===== src/rtl/lb_count_ctrl.sv =====
// lb_count_ctrl: sequencer for a cascade of 4-bit loadable up/down counter
// slices. It drives the chain's enable, load select, direction and carry-in,
// supplies the load data, and watches the chain's final carry-out for
// terminal count. The result is a one-shot or periodic interval timer.
//
// Optional build macro: LB_COUNT_CTRL_PRESCALE_EN
//   Adds parameter PRE_W and input PRESCALE. The chain then advances once
//   every PRESCALE+1 cycles while running.
//
// state | meaning
// IDLE  | chain disabled, waiting for START
// LOAD  | one cycle, chain loads the latched value
// RUN   | chain counts; reloads (periodic) or stops (one-shot) at terminal
// HALT  | one-shot finished, count held at terminal value, DONE high
module lb_count_ctrl #(
    parameter int SLICES = 4,
`ifdef LB_COUNT_CTRL_PRESCALE_EN
    parameter int PRE_W  = 8,
`endif
    localparam int W     = 4 * SLICES
) (
    input  logic         CK,
    input  logic         CD,
    input  logic         START,
    input  logic         STOP,
    input  logic         MODE,
    input  logic         DIR,
    input  logic [W-1:0] LOADVAL,
`ifdef LB_COUNT_CTRL_PRESCALE_EN
    input  logic [PRE_W-1:0] PRESCALE,
`endif
    input  logic         CO_IN,
    output logic         SP,
    output logic         SD,
    output logic         CON,
    output logic         CI,
    output logic [W-1:0] D,
    output logic         BUSY,
    output logic         DONE,
    output logic         TC
);

    typedef enum logic [1:0] {
        S_IDLE = 2'd0,
        S_LOAD = 2'd1,
        S_RUN  = 2'd2,
        S_HALT = 2'd3
    } state_t;

    state_t       state_q;
    logic         mode_q;
    logic         dir_q;
    logic [W-1:0] val_q;
    logic         tc_q;
    logic         tc;
    logic         tick;

    // Terminal count as seen by this direction: all ones up, zero down
    // (the chain's carry-out is active-low at zero when counting down).
    assign tc = dir_q ? ~CO_IN : CO_IN;

`ifdef LB_COUNT_CTRL_PRESCALE_EN
    logic [PRE_W-1:0] pre_val_q;
    logic [PRE_W-1:0] pre_q;
    logic [PRE_W-1:0] pre_d;

    assign tick = (pre_q == '0);

    // Prescale down-counter: reload at LOAD and on every tick, else count.
    always_comb begin
        pre_d = pre_q;
        if (state_q == S_LOAD) begin
            pre_d = pre_val_q;
        end else if (state_q == S_RUN) begin
            pre_d = tick ? pre_val_q : pre_q - 1'b1;
        end
    end

    // Prescale registers; the reload value is captured with the other START inputs.
    always_ff @(posedge CK or posedge CD) begin
        if (CD) begin
            pre_val_q <= '0;
            pre_q     <= '0;
        end else begin
            pre_q <= pre_d;
            if ((state_q == S_IDLE && START && !STOP) ||
                (state_q == S_HALT && START && !STOP)) begin
                pre_val_q <= PRESCALE;
            end
        end
    end
`else
    assign tick = 1'b1;
`endif

    // Main sequencer: state, latched configuration and the registered TC pulse.
    always_ff @(posedge CK or posedge CD) begin
        if (CD) begin
            state_q <= S_IDLE;
            mode_q  <= 1'b0;
            dir_q   <= 1'b0;
            val_q   <= '0;
            tc_q    <= 1'b0;
        end else begin
            tc_q <= 1'b0;
            case (state_q)
                S_IDLE: begin
                    if (START && !STOP) begin
                        mode_q  <= MODE;
                        dir_q   <= DIR;
                        val_q   <= LOADVAL;
                        state_q <= S_LOAD;
                    end
                end
                S_LOAD: begin
                    state_q <= STOP ? S_IDLE : S_RUN;
                end
                S_RUN: begin
                    if (STOP) begin
                        state_q <= S_IDLE;
                    end else if (tick && tc) begin
                        tc_q <= 1'b1;
                        if (!mode_q) begin
                            state_q <= S_HALT;
                        end
                    end
                end
                S_HALT: begin
                    if (STOP) begin
                        state_q <= S_IDLE;
                    end else if (START) begin
                        mode_q  <= MODE;
                        dir_q   <= DIR;
                        val_q   <= LOADVAL;
                        state_q <= S_LOAD;
                    end
                end
                default: state_q <= S_IDLE;
            endcase
        end
    end

    // Chain enable/load select. These must react in the same cycle to STOP
    // and to terminal count, so they are decoded combinationally.
    always_comb begin
        SP = 1'b0;
        SD = 1'b0;
        case (state_q)
            S_LOAD: begin
                SP = !STOP;
                SD = !STOP;
            end
            S_RUN: begin
                if (STOP) begin
                    SP = 1'b0;
                    SD = 1'b0;
                end else if (tick && tc) begin
                    // Periodic reloads instead of wrapping; one-shot freezes.
                    SP = mode_q;
                    SD = mode_q;
                end else begin
                    SP = tick;
                    SD = 1'b0;
                end
            end
            default: begin
                SP = 1'b0;
                SD = 1'b0;
            end
        endcase
    end

    assign CON  = ~dir_q;
    assign CI   = ~dir_q;
    assign D    = val_q;
    assign BUSY = (state_q == S_LOAD) || (state_q == S_RUN);
    assign DONE = (state_q == S_HALT);
    assign TC   = tc_q;

endmodule

===== config.mk =====
export PLATFORM = ihp-sg13g2
export DESIGN_NAME = lb_count_ctrl
export DESIGN_NICKNAME = d
export VERILOG_FILES = /design/src/rtl/lb_count_ctrl.sv
export SDC_FILE = /design/constraint.sdc
export NUM_CORES = 1
export LEC_CHECK = 0
export BUFFER_PORTS_ARGS = -buffer_cell sg13g2_buf_2
export CORE_AREA = 18 18 81 84
export CTS_CLUSTER_DIAMETER = 100
export DETAILED_ROUTE_END_ITERATION = 10
export DIE_AREA = 0 0 99 102
export PLACE_DENSITY_LB_ADDON = 0.12
export SYNTH_ARGS = -nofsm -noshare
export SYNTH_HDL_FRONTEND = slang
export SYNTH_SLANG_ARGS = --single-unit

===== constraint.sdc =====
create_clock -name CK -period 1.1 [get_ports CK]
set_input_delay 0.11 -clock CK [delete_from_list [all_inputs] [get_ports CK]]
set_output_delay 0.11 -clock CK [all_outputs]
set_load 0.05 [all_outputs]

# [After elaboration in Yosys (flattened, before gate mapping)]
# Cells that the tools add are included.
[totals] register_bits=21 input_bits=23 output_inout_bits=23 elab_cells=53
[op_classes] n_eq_ne=9 muxes=30 bitwise_logic=2 n_reduce_logical=7
[op_table] op="16-bit 2-to-1 mux" n=3
[op_table] op="16-bit case mux with 2 select lines" n=1
[op_table] op="1-bit 2-to-1 mux" n=14
[op_table] op="2-bit 2-to-1 mux" n=7
[op_table] op="3-bit != test, second input constant" n=3
[op_table] op="1-bit case mux with 2 select lines" n=4
[op_table] op="2-bit case mux with 4 select lines" n=1
[op_table] op="4-bit AND reduction" n=2
[op_table] op="2-bit != test, second input constant" n=3
[op_table] op="2-bit equality test, second input constant" n=2
[op_table] op="2-bit by 1-bit equality test with 1-bit output, second input constant" n=1
[op_table] op="2-bit zero test" n=1
[op_table] op="1-bit NOT" n=2
[op_table] op="2-bit nonzero test" n=1
[op_table] op="1-bit logical AND" n=1
[op_table] op="1-bit zero test" n=1
[op_table] op="1-bit logical OR" n=1

# [Depth between registers and ports, before layout]
# Gate-level depths: netlist of run 1.
[depth] word_depth=5 ltp_mapped=5 ltp_nobuf=3

# [Least setup slack after synthesis of run 1]
# OpenSTA, ideal clock, no wires.
[synth_path] kind="reg2reg" from="register state_q[0]" to="register val_q[10], in the netlist D[10]" setup_ns=0.118 t_arrival_ns=1.055 path_slack_ns=-0.074 stages_incl_launch_ff=6 period_less_slack_ns=1.174 path_cell_list="dfrbpq_1 > xor2_1 > nor3_2 > buf_8 > buf_16 > mux2_1"
[synth_via] elab_chain_len=3 word_cells_on_any_way=8 classes_between="4 x eq/ne; 1 x mux; 3 x reduce/logical"
[synth_rtl] item="start, declared" line="50" source="state_t state_q;"
[synth_rtl] item="start signal, assigned" line="116" source="state_q <= STOP ? S_IDLE : S_RUN;"
[synth_rtl] item="2-bit equality test / 2-bit zero test (equally long branches)" line="106" source="case (state_q)"
[synth_rtl] item="2-bit != test (no line) / 2-bit nonzero test (equally long branches)"
[synth_rtl] item="4-bit AND reduction (no line)"
[synth_rtl] item="end signal, assigned" line="102" source="val_q <= '0;"
[synth_rtl] item="end signal, assigned" line="111" source="val_q <= LOADVAL;"
[synth_rtl] item="end signal, assigned" line="134" source="val_q <= LOADVAL;"
[synth_rtl] item="end, declared" line="53" source="logic [W-1:0] val_q;"
# Parallel ways exist; a longest one is shown, timed or not.
# A chain may end at the register's enable or synchronous reset.

# [Worst setup path in the final report of run 1]
[layout_path] from="register dir_q" to="output SD"
[layout_via] elab_chain_len=4
[layout_rtl] item="start, declared" line="52" source="logic dir_q;"
[layout_rtl] item="start signal, assigned" line="101" source="dir_q <= 1'b0;"
[layout_rtl] item="start signal, assigned" line="110" source="dir_q <= DIR;"
[layout_rtl] item="start signal, assigned" line="133" source="dir_q <= DIR;"
[layout_rtl] item="1-bit 2-to-1 mux" line="60" source="assign tc = dir_q ? ~CO_IN : CO_IN;"
[layout_rtl] item="1-bit 2-to-1 mux" line="157" source="end else if (tick && tc) begin"
[layout_rtl] item="1-bit 2-to-1 mux" line="154" source="if (STOP) begin"
[layout_rtl] item="1-bit case mux with 2 select lines" line="148" source="case (state_q)"
[layout_rtl] item="end, declared" line="34" source="output logic SD,"
# Every way passes these cells.

==> flow_summary.yaml, run 1 <==
cells_and_area:
  layout-drive-gt1-share: 0.5508
  finish.net_count: 140
  mostFrequentLayoutCells: "54 x buf_2, 19 x dfrbpq_1, 10 x mux2_1"
  area_growth_syn_to_layout_pct: 26.88
  finalCoreUtilization: 0.5190
  finish.cell_count_without_fillers: 118
  mostFrequentLayoutCell: "buf_2"
  num_antenna_cells: 0
  nFillCells: 237
worst_setup_path:
  setup.worst_path.start_class: "flip-flop"
  setup.worst_path.class: "reg2out"
  regToRegSetupSlack_ns: 0.10
  path_max_fanout: 3
  worst-endpoint-arrival_ns: 0.90
  cp.required_ns: 0.99
  timing.critical_path.to_type: "output port"
synthesis:
  synth_mux_area_frac: 0.2080
  netlist_instances: 63
  synth_warnings: 1
  yosysUniqueCellTypes: 18
  post_synthesis_cell_area_sq_um: 1640
  netlist.area_leader.share: 0.6272
  synth_fp_nets: 86
  synth_comb_area_leader: "multiplexers"
  synth-xor-area-share: 0.01770
  yosys.area.top_type: "dfrbpq_1"
  mean_cell_area_of_the_mapped_netlist_sq_um: 26.04
  synth_compound_gate_area_share: 0.03319
  post_synth_and_or_nand_nor_area_fraction: 0.05088
  synth_area_leaders: "dfrbpq_1 63%, mux2_1 11%, mux2_2 9.7%, buf_16 2.8%, a21oi_1 2.2%"
  seq_area_frac_synth: 0.6272
  yosys_register_bits: 21
sta:
  finalMaxSlewViolations: 0
  finalSetupTns_ns: 0
  timing.final.hold_violations: 0
  final.period_utilization: 0.9157
  slew_worst_pin_ns: 0.2196
  worst_slew_margin_rel: 0.9124
  final.setup.worst_slack_ns: 0.09271
  period_needed_ns: 1.007
  rsz0062_at_grt: "false"
  finClkSkew_ns: 0.005415
  pins_over_their_fanout_limit: 0
  setup_viol_count_final: 0
  max_freq_ghz: 0.9928
detailed_routing:
  detail_route.wirelength_mm: 2.999
  vias_per_cell: 5.076
  drt_drc_violations_left: 0
  num_vias: 599
  wl_metal3_mm: 1.361
  avgRoutedWirePerCell_um: 25.42
  dr_wl_metal4_um: 18
  drt-initial-drc-count: 12
  wl_metal2_mm: 1.619
  detail-route-antenna-nets: 0
  detail_route.first_pass.iterations: 4
clocking:
  ctsResizeCount: 0
  clock_tree.buffer_depth: 2
  postCtsSetupBuffers: 0
  clkLatencyLatePin_ns: 0.20
  post_cts_hold_fix_bufs: 0
  cts_num_sinks: 21
  cts_root_buf: "buf_2"
  clkSlewWorstSetupHoldPaths_ns: 0.06
  cts_tree: "done"
  cts-buffers-inserted: 5
  htreeDepth: 2
placed_design:
  gp_routability_congestion: 0.4875
  dp.final_hpwl_mm: 2.447
  placed_cells: 109
  port_buffer_count: 45
  place_worst_setup_slack_ns: 0.08290
run:
  max_cap_violations: 0
global_route:
  grt_overflow_total: 0
  groute.usage.overall: 0.04360
  grt_antenna_before_repair: 0
  grt_pass1_vias: 664
  grt_first_pass_wirelength_mm: 4.449
  grt_max_degree: 9
floorplanning:
  ios: 46
  core.rowCount: 17
  initial_utilization: 0.4090
  fp.dieW_um: 99
  die_height_um: 102
  overall_die_area_sq_um: 10100
  core_region_area_sq_um: 4010
  tapCellCount: 0
worst_hold_path:
  worst_hold_path_type: "in2reg"
power_and_ir_drop:
  power-per-cell-area_nw_per_um2: 1149
  power.static_leakage_nw: 131.3
  worst_ir_drop_vdd_uv: 12090
outcome:
  run_status: "finished, final reports clean"
power breakdown:
group | internal [mW] | switching [mW] | total, mW
registers | 1.29 | 0.0697 | 1.36
logic | 0.284 | 0.484 | 0.768
clock network | 0.0990 | 0.165 | 0.264
total | 1.67 | 0.719 | 2.39
through the flow:
| stage | power [mW] | cell area (sq um) | hold WS, ns |
|---|---|---|---|
| floorplan | 1.938 | 1644 | 0.1701 |
| global placement | 2.150 | 2012 | 0.2711 |
| detailed placement | 2.155 | 2012 | 0.2783 |
| CTS | 2.415 | 2074 | 0.06834 |
| global route | 2.493 | 2081 | 0.05985 |
| finish | 2.392 | 2081 | 0.06766 |
layout make-up:
cell class / count / area (sq um) / area share
clock buffers: 5 / 45.36 / 0.02180
inverters: 5 / 27.22 / 0.01308
clock inverters: 3 / 16.33 / 0.007847
flip-flops and latches: 21 / 1032 / 0.4961
multi-input cells: 34 / 508.0 / 0.2441
repair buffers: 50 / 451.8 / 0.2171
metal layers:
metal,track usage,vias up,share of wire
Metal4,0,0,0.0060
Metal5,0,-,0
Metal2,0.1067,256,0.54
Metal1,-,339,-
Metal3,0.07098,4,0.45
cell usage after synthesis:
| master | number |
|---|---|
| a21oi_1 | 4 |
| and2_1 | 2 |
| buf_1 | 1 |
| buf_16 | 1 |
| buf_8 | 1 |
| dfrbpq_1 | 21 |
| inv_1 | 5 |
| mux2_1 | 10 |
| mux2_2 | 8 |
| nand2_1 | 1 |
| nand2b_1 | 1 |
| nand3b_1 | 1 |
| nor2b_1 | 1 |
| nor3_2 | 1 |
| nor4_1 | 1 |
| o21ai_1 | 2 |
| xnor2_1 | 1 |
| xor2_1 | 1 |
critical path, stage by stage (launching register included):
cell and delay (ns):
dfrbpq_1 0.21, xnor2_1 0.13, nand3b_1 0.12, a21oi_1 0.09, buf_2 0.16
cell families (layout without fill, tap and decap cells):
logic type / after synthesis / after routing
mux: 18 / 18
compound gates: 6 / 6
xor+xnor: 2 / 2
buf+inv: 8 / 63
flops: 21 / 21
simple gates: 8 / 8
registers in the layout, indices dropped and copies added, names as in the netlist:
register  flops
mode_q        1
D            16
TC            1
state_q       2
dir_q         1
worst paths after layout:
check,cells after the start,endpoint,startpoint
max,4,SD,dir_q
min,2,state_q[1],START
max reg2reg,4,D[4],state_q[0]
min reg2reg,1,TC,state_q[0]
max in group asynchronous,3,D[10],CD
min in group asynchronous,2,D[11],CD
(Power assumes the default switching activity.)
==> run 2, diff against run 1 <==
==> constraint.sdc (replaced) <==
create_clock -name CK -period 1.1 [get_ports CK]
set_input_delay 0.055 -clock CK [delete_from_list [all_inputs] [get_ports CK]]
set_output_delay 0.055 -clock CK [all_outputs]
set_load 0.05 [all_outputs]
==> flow_summary.yaml, run 2 (synthesized netlist as in run 1, its figures left out) <==
outcome:
  run_status: "finished, final reports clean"
detailed_routing:
  detail_route.wirelength_mm: 2.999
  wl_metal3_mm: 1.359
  drt-initial-drc-count: 12
  detail-route-antenna-nets: 0
  detail_route.first_pass.iterations: 4
  drt_drc_violations_left: 0
  vias_per_cell: 5.094
  dr_wl_metal4_um: 18
  avgRoutedWirePerCell_um: 25.63
  num_vias: 596
  wl_metal2_mm: 1.621
floorplanning:
  tapCellCount: 0
  core_region_area_sq_um: 4010
  core.rowCount: 17
  die_height_um: 102
  initial_utilization: 0.4090
  ios: 46
  fp.dieW_um: 99
  overall_die_area_sq_um: 10100
power_and_ir_drop:
  worst_ir_drop_vdd_uv: 12090
  power-per-cell-area_nw_per_um2: 1151
  power.static_leakage_nw: 131.6
sta:
  max_freq_ghz: 1.003
  finalMaxSlewViolations: 0
  timing.final.hold_violations: 0
  pins_over_their_fanout_limit: 0
  period_needed_ns: 0.9972
  final.setup.worst_slack_ns: 0.1028
  finClkSkew_ns: 0.005467
  rsz0062_at_grt: "false"
  slew_worst_pin_ns: 0.2199
  finalSetupTns_ns: 0
  worst_slew_margin_rel: 0.9123
  smallest_hold_slack_ns: 0.01272
  final.period_utilization: 0.9065
  setup_viol_count_final: 0
cells_and_area:
  area_growth_syn_to_layout_pct: 26.44
  finish.net_count: 139
  largest_reg_flops: 16
  fin_area_sq_um: 2074
  mostFrequentLayoutCells: "54 x buf_2, 19 x dfrbpq_1, 10 x mux2_1"
  num_antenna_cells: 0
  area.sequential_sq_um: 1032
  nFillCells: 238
  multi_input_area_sq_um: 508.0
  mostFrequentLayoutCell: "buf_2"
  layout-drive-gt1-share: 0.5556
global_route:
  grt_first_pass_wirelength_mm: 4.449
  groute.usage.overall: 0.04360
  grt_pass1_vias: 664
  grt_overflow_total: 0
  grt_antenna_before_repair: 0
  grt_max_degree: 9
worst_setup_path:
  timing.critical_path.to_type: "flip-flop"
  timing.critical_path.slowest_cell_delay_ns: 0.22
  setup.worst_path.start_class: "flip-flop"
  setup.worst_path.class: "reg2reg"
  path_max_fanout: 8
  path_cells: "xor2_1 -> nor3_2 -> buf_2 -> mux2_2"
  critPathTopFamily: "flip-flops"
  crit_path_top_delay_cell: "dfrbpq_2"
  cp.required_ns: 1.18
  worst-endpoint-arrival_ns: 1.08
  worstPathBufferInverterCount: 1
clocking:
  postCtsSetupBuffers: 0
  clock_tree.buffer_depth: 2
  cts_tree: "done"
  cts-buffers-inserted: 5
  cts_num_sinks: 21
  ctsResizeCount: 0
  htreeDepth: 2
  cts_root_buf: "buf_2"
  post_cts_hold_fix_bufs: 0
  clkSlewWorstSetupHoldPaths_ns: 0.06
  clkLatencyLatePin_ns: 0.20
worst_hold_path:
  worst_hold_path_type: "in2reg"
placed_design:
  port_buffer_count: 45
  gp_routability_congestion: 0.4875
  place_worst_setup_slack_ns: 0.08290
  dp.final_hpwl_mm: 2.447
  placed_area_sq_um: 2012
run:
  max_cap_violations: 0
## run 2: cell types whose count changed in the layout (fill, tap and decap cells not counted)
cell / previous run / this run
buf_1: 1 / 0
## run 2: metrics by stage
| stage | utilization | std cells | power, mW |
|---|---|---|---|
| final | 0.5172 | 117 | 2.388 |
| after global routing | 0.5172 | 117 | 2.489 |
| after CTS | 0.5172 | 117 | 2.415 |
| after detailed placement | 0.5018 | 109 | 2.155 |
| after global placement | 0.5018 | 109 | 2.150 |
| after floorplan | - | 63 | 1.938 |
## run 2: final cells by class
cell class | count | area share
inverters | 5 | 0.01312
multi-input cells | 34 | 0.2450
clock buffers | 5 | 0.02187
clock inverters | 3 | 0.007874
repair buffers | 49 | 0.2143
flip-flops and latches | 21 | 0.4978
## run 2: layer usage
| layer | vias to the layer above | track usage | share of wire |
|---|---|---|---|
| Metal1 | 337 | - | - |
| Metal2 | 255 | 0.1067 | 0.54 |
| Metal3 | 4 | 0.07098 | 0.45 |
| Metal4 | 0 | 0 | 0.0060 |
| Metal5 | - | 0 | 0 |
## run 2: worst paths after layout
kind                                 start    endpoint  slack (ns)  depth (start not counted)
worst max-delay path            state_q[0]        D[4]        0.10                          4
worst min-delay path                 START  state_q[1]        0.01                          2
worst max register to register  state_q[0]        D[4]        0.10                          4
worst min register to register  state_q[0]          TC        0.31                          1
max in group asynchronous               CD       D[10]        0.66                          3
min in group asynchronous               CD       D[11]        0.24                          2
## run 2: where the power goes
part	switching, mW	internal (mW)
sequential	0.0700	1.29
combinational	0.483	0.281
clock	0.165	0.0990
==> run 3, diff against run 2 <==
Settings changed: CTS_BUF_LIST set to sg13g2_buf_8.
==> flow_summary.yaml, run 3 (synthesized netlist as in run 1, its figures left out) <==
worst_hold_path:
  min_delay_path_depth: 2
  worst_hold_path_type: "in2reg"
  hold_end: "state_q[1]"
  hold_start: "START"
clocking:
  post_cts_hold_fix_bufs: 0
  cts_tree: "done"
  postCtsSetupBuffers: 0
  htreeDepth: 2
  ctsResizeCount: 0
  clkLatencyLatePin_ns: 0.14
  cts_root_buf: "buf_8"
  cts_num_sinks: 21
  cts-buffers-inserted: 5
  clkSlewWorstSetupHoldPaths_ns: 0.03
  clock_tree.buffer_depth: 2
sta:
  finClkSkew_ns: 0.001739
  pins_over_their_fanout_limit: 0
  setup_viol_count_final: 0
  period_needed_ns: 0.9904
  worst_slew_margin_rel: 0.9112
  max_freq_ghz: 1.010
  finalMaxSlewViolations: 0
  slew_worst_pin_ns: 0.2227
  timing.final.hold_violations: 0
  final.period_utilization: 0.9004
  rsz0062_at_grt: "false"
  final.setup.worst_slack_ns: 0.1096
cells_and_area:
  area_growth_syn_to_layout_pct: 30.86
  num_antenna_cells: 0
  layout-drive-gt1-share: 0.5556
  mostFrequentLayoutCell: "buf_2"
  nFillCells: 235
  finish.net_count: 139
  mostFrequentLayoutCells: "49 x buf_2, 19 x dfrbpq_1, 10 x mux2_1"
  finalCoreUtilization: 0.5353
  fin_area_sq_um: 2146
  finish.cell_count_without_fillers: 117
  largest_reg_flops: 16
floorplanning:
  overall_die_area_sq_um: 10100
  initial_utilization: 0.4090
  fp.dieW_um: 99
  core_region_area_sq_um: 4010
  die_height_um: 102
  tapCellCount: 0
  ios: 46
  core.rowCount: 17
detailed_routing:
  drt-initial-drc-count: 13
  detail_route.first_pass.iterations: 4
  avgRoutedWirePerCell_um: 25.59
  detail-route-antenna-nets: 0
  vias_per_cell: 5.103
  drt_drc_violations_left: 0
  num_vias: 597
  detail_route.wirelength_mm: 2.994
placed_design:
  dp.final_hpwl_mm: 2.447
  gp_routability_congestion: 0.4875
  placed_area_sq_um: 2012
  placed_cells: 109
  place_worst_setup_slack_ns: 0.08290
  port_buffer_count: 45
worst_setup_path:
  crit_path_top_delay_cell: "dfrbpq_2"
  critPathTopFamily: "flip-flops"
  critical_path.reg2reg.startpoint: "state_q[0]"
  r2r_cells: 4
  worst-endpoint-arrival_ns: 1.01
  path_cells: "xor2_1 -> nor3_2 -> buf_2 -> mux2_2"
  timing.critical_path.to_type: "flip-flop"
  worst_r2r_endpoint: "D[4]"
  timing.critical_path.slowest_cell_delay_ns: 0.21
  setup.worst_path.start_class: "flip-flop"
  worstPathBufferInverterCount: 1
  cp.required_ns: 1.12
  setup.worst_path.class: "reg2reg"
  regToRegSetupSlack_ns: 0.11
  path_max_fanout: 8
global_route:
  grt_pass1_vias: 667
  groute.usage.overall: 0.04412
  grt_antenna_before_repair: 0
  grt_max_degree: 9
  grt_first_pass_wirelength_mm: 4.456
  grt_overflow_total: 0
power_and_ir_drop:
  power-per-cell-area_nw_per_um2: 1245
  worst_ir_drop_vdd_uv: 12130
  fin_total_pwr_mw: 2.673
  power.static_leakage_nw: 129.4
run:
  max_cap_violations: 0
outcome:
  run_status: "finished, final reports clean"
[run 3: cell count changes in the layout (fill, tap and decap cells not counted)]
cell	change
buf_2	-5
buf_8	+5
[run 3: where the power goes]
part | total (mW) | switching (mW) | internal (mW)
Combinational | 0.763 | 0.482 | 0.281
Clock | 0.541 | 0.198 | 0.343
Sequential | 1.37 | 0.0699 | 1.30
Total | 2.67 | 0.750 | 1.92
[run 3: routing by layer]
metal / wire (um) / share of wire / global-route usage / vias up
Metal1: - / - / - / 339
Metal2: 1614 / 0.54 / 0.1100 / 255
Metal3: 1348 / 0.45 / 0.07023 / 3
Metal4: 32 / 0.011 / 0 / 0
Metal5: 0 / 0 / 0 / -
[run 3: final cells by class]
cell class | count | area (sq um) | share of cell area
multi-input cells | 34 | 508.0 | 0.2367
clock inverters | 3 | 16.33 | 0.007608
clock buffers | 5 | 117.9 | 0.05494
flip-flops and latches | 21 | 1032 | 0.4810
inverters | 5 | 27.22 | 0.01268
repair buffers | 49 | 444.5 | 0.2071
[run 3: stage by stage]
step,hold WS [ns],setup TNS [ns]
final,0.07123,0
after global routing,0.07942,0
after CTS,0.07347,0
after detailed placement,0.2233,0
after global placement,0.2161,0
after floorplan,0.1151,-0.3825
[run 3: how the worst max path moves through the flow]
| stage | startpoint | endpoint | slack, ns | cells after the start |
|---|---|---|---|---|
| after floorplan | state_q[0] | D[10] | -0.04 | 5 |
| after global placement | state_q[0] | D[5] | 0.14 | 4 |
| after detailed placement | state_q[0] | D[1] | 0.08 | 4 |
| after CTS | state_q[0] | D[3] | 0.09 | 4 |
| after global routing | state_q[0] | D[3] | 0.04 | 4 |
| final | state_q[0] | D[4] | 0.11 | 4 |
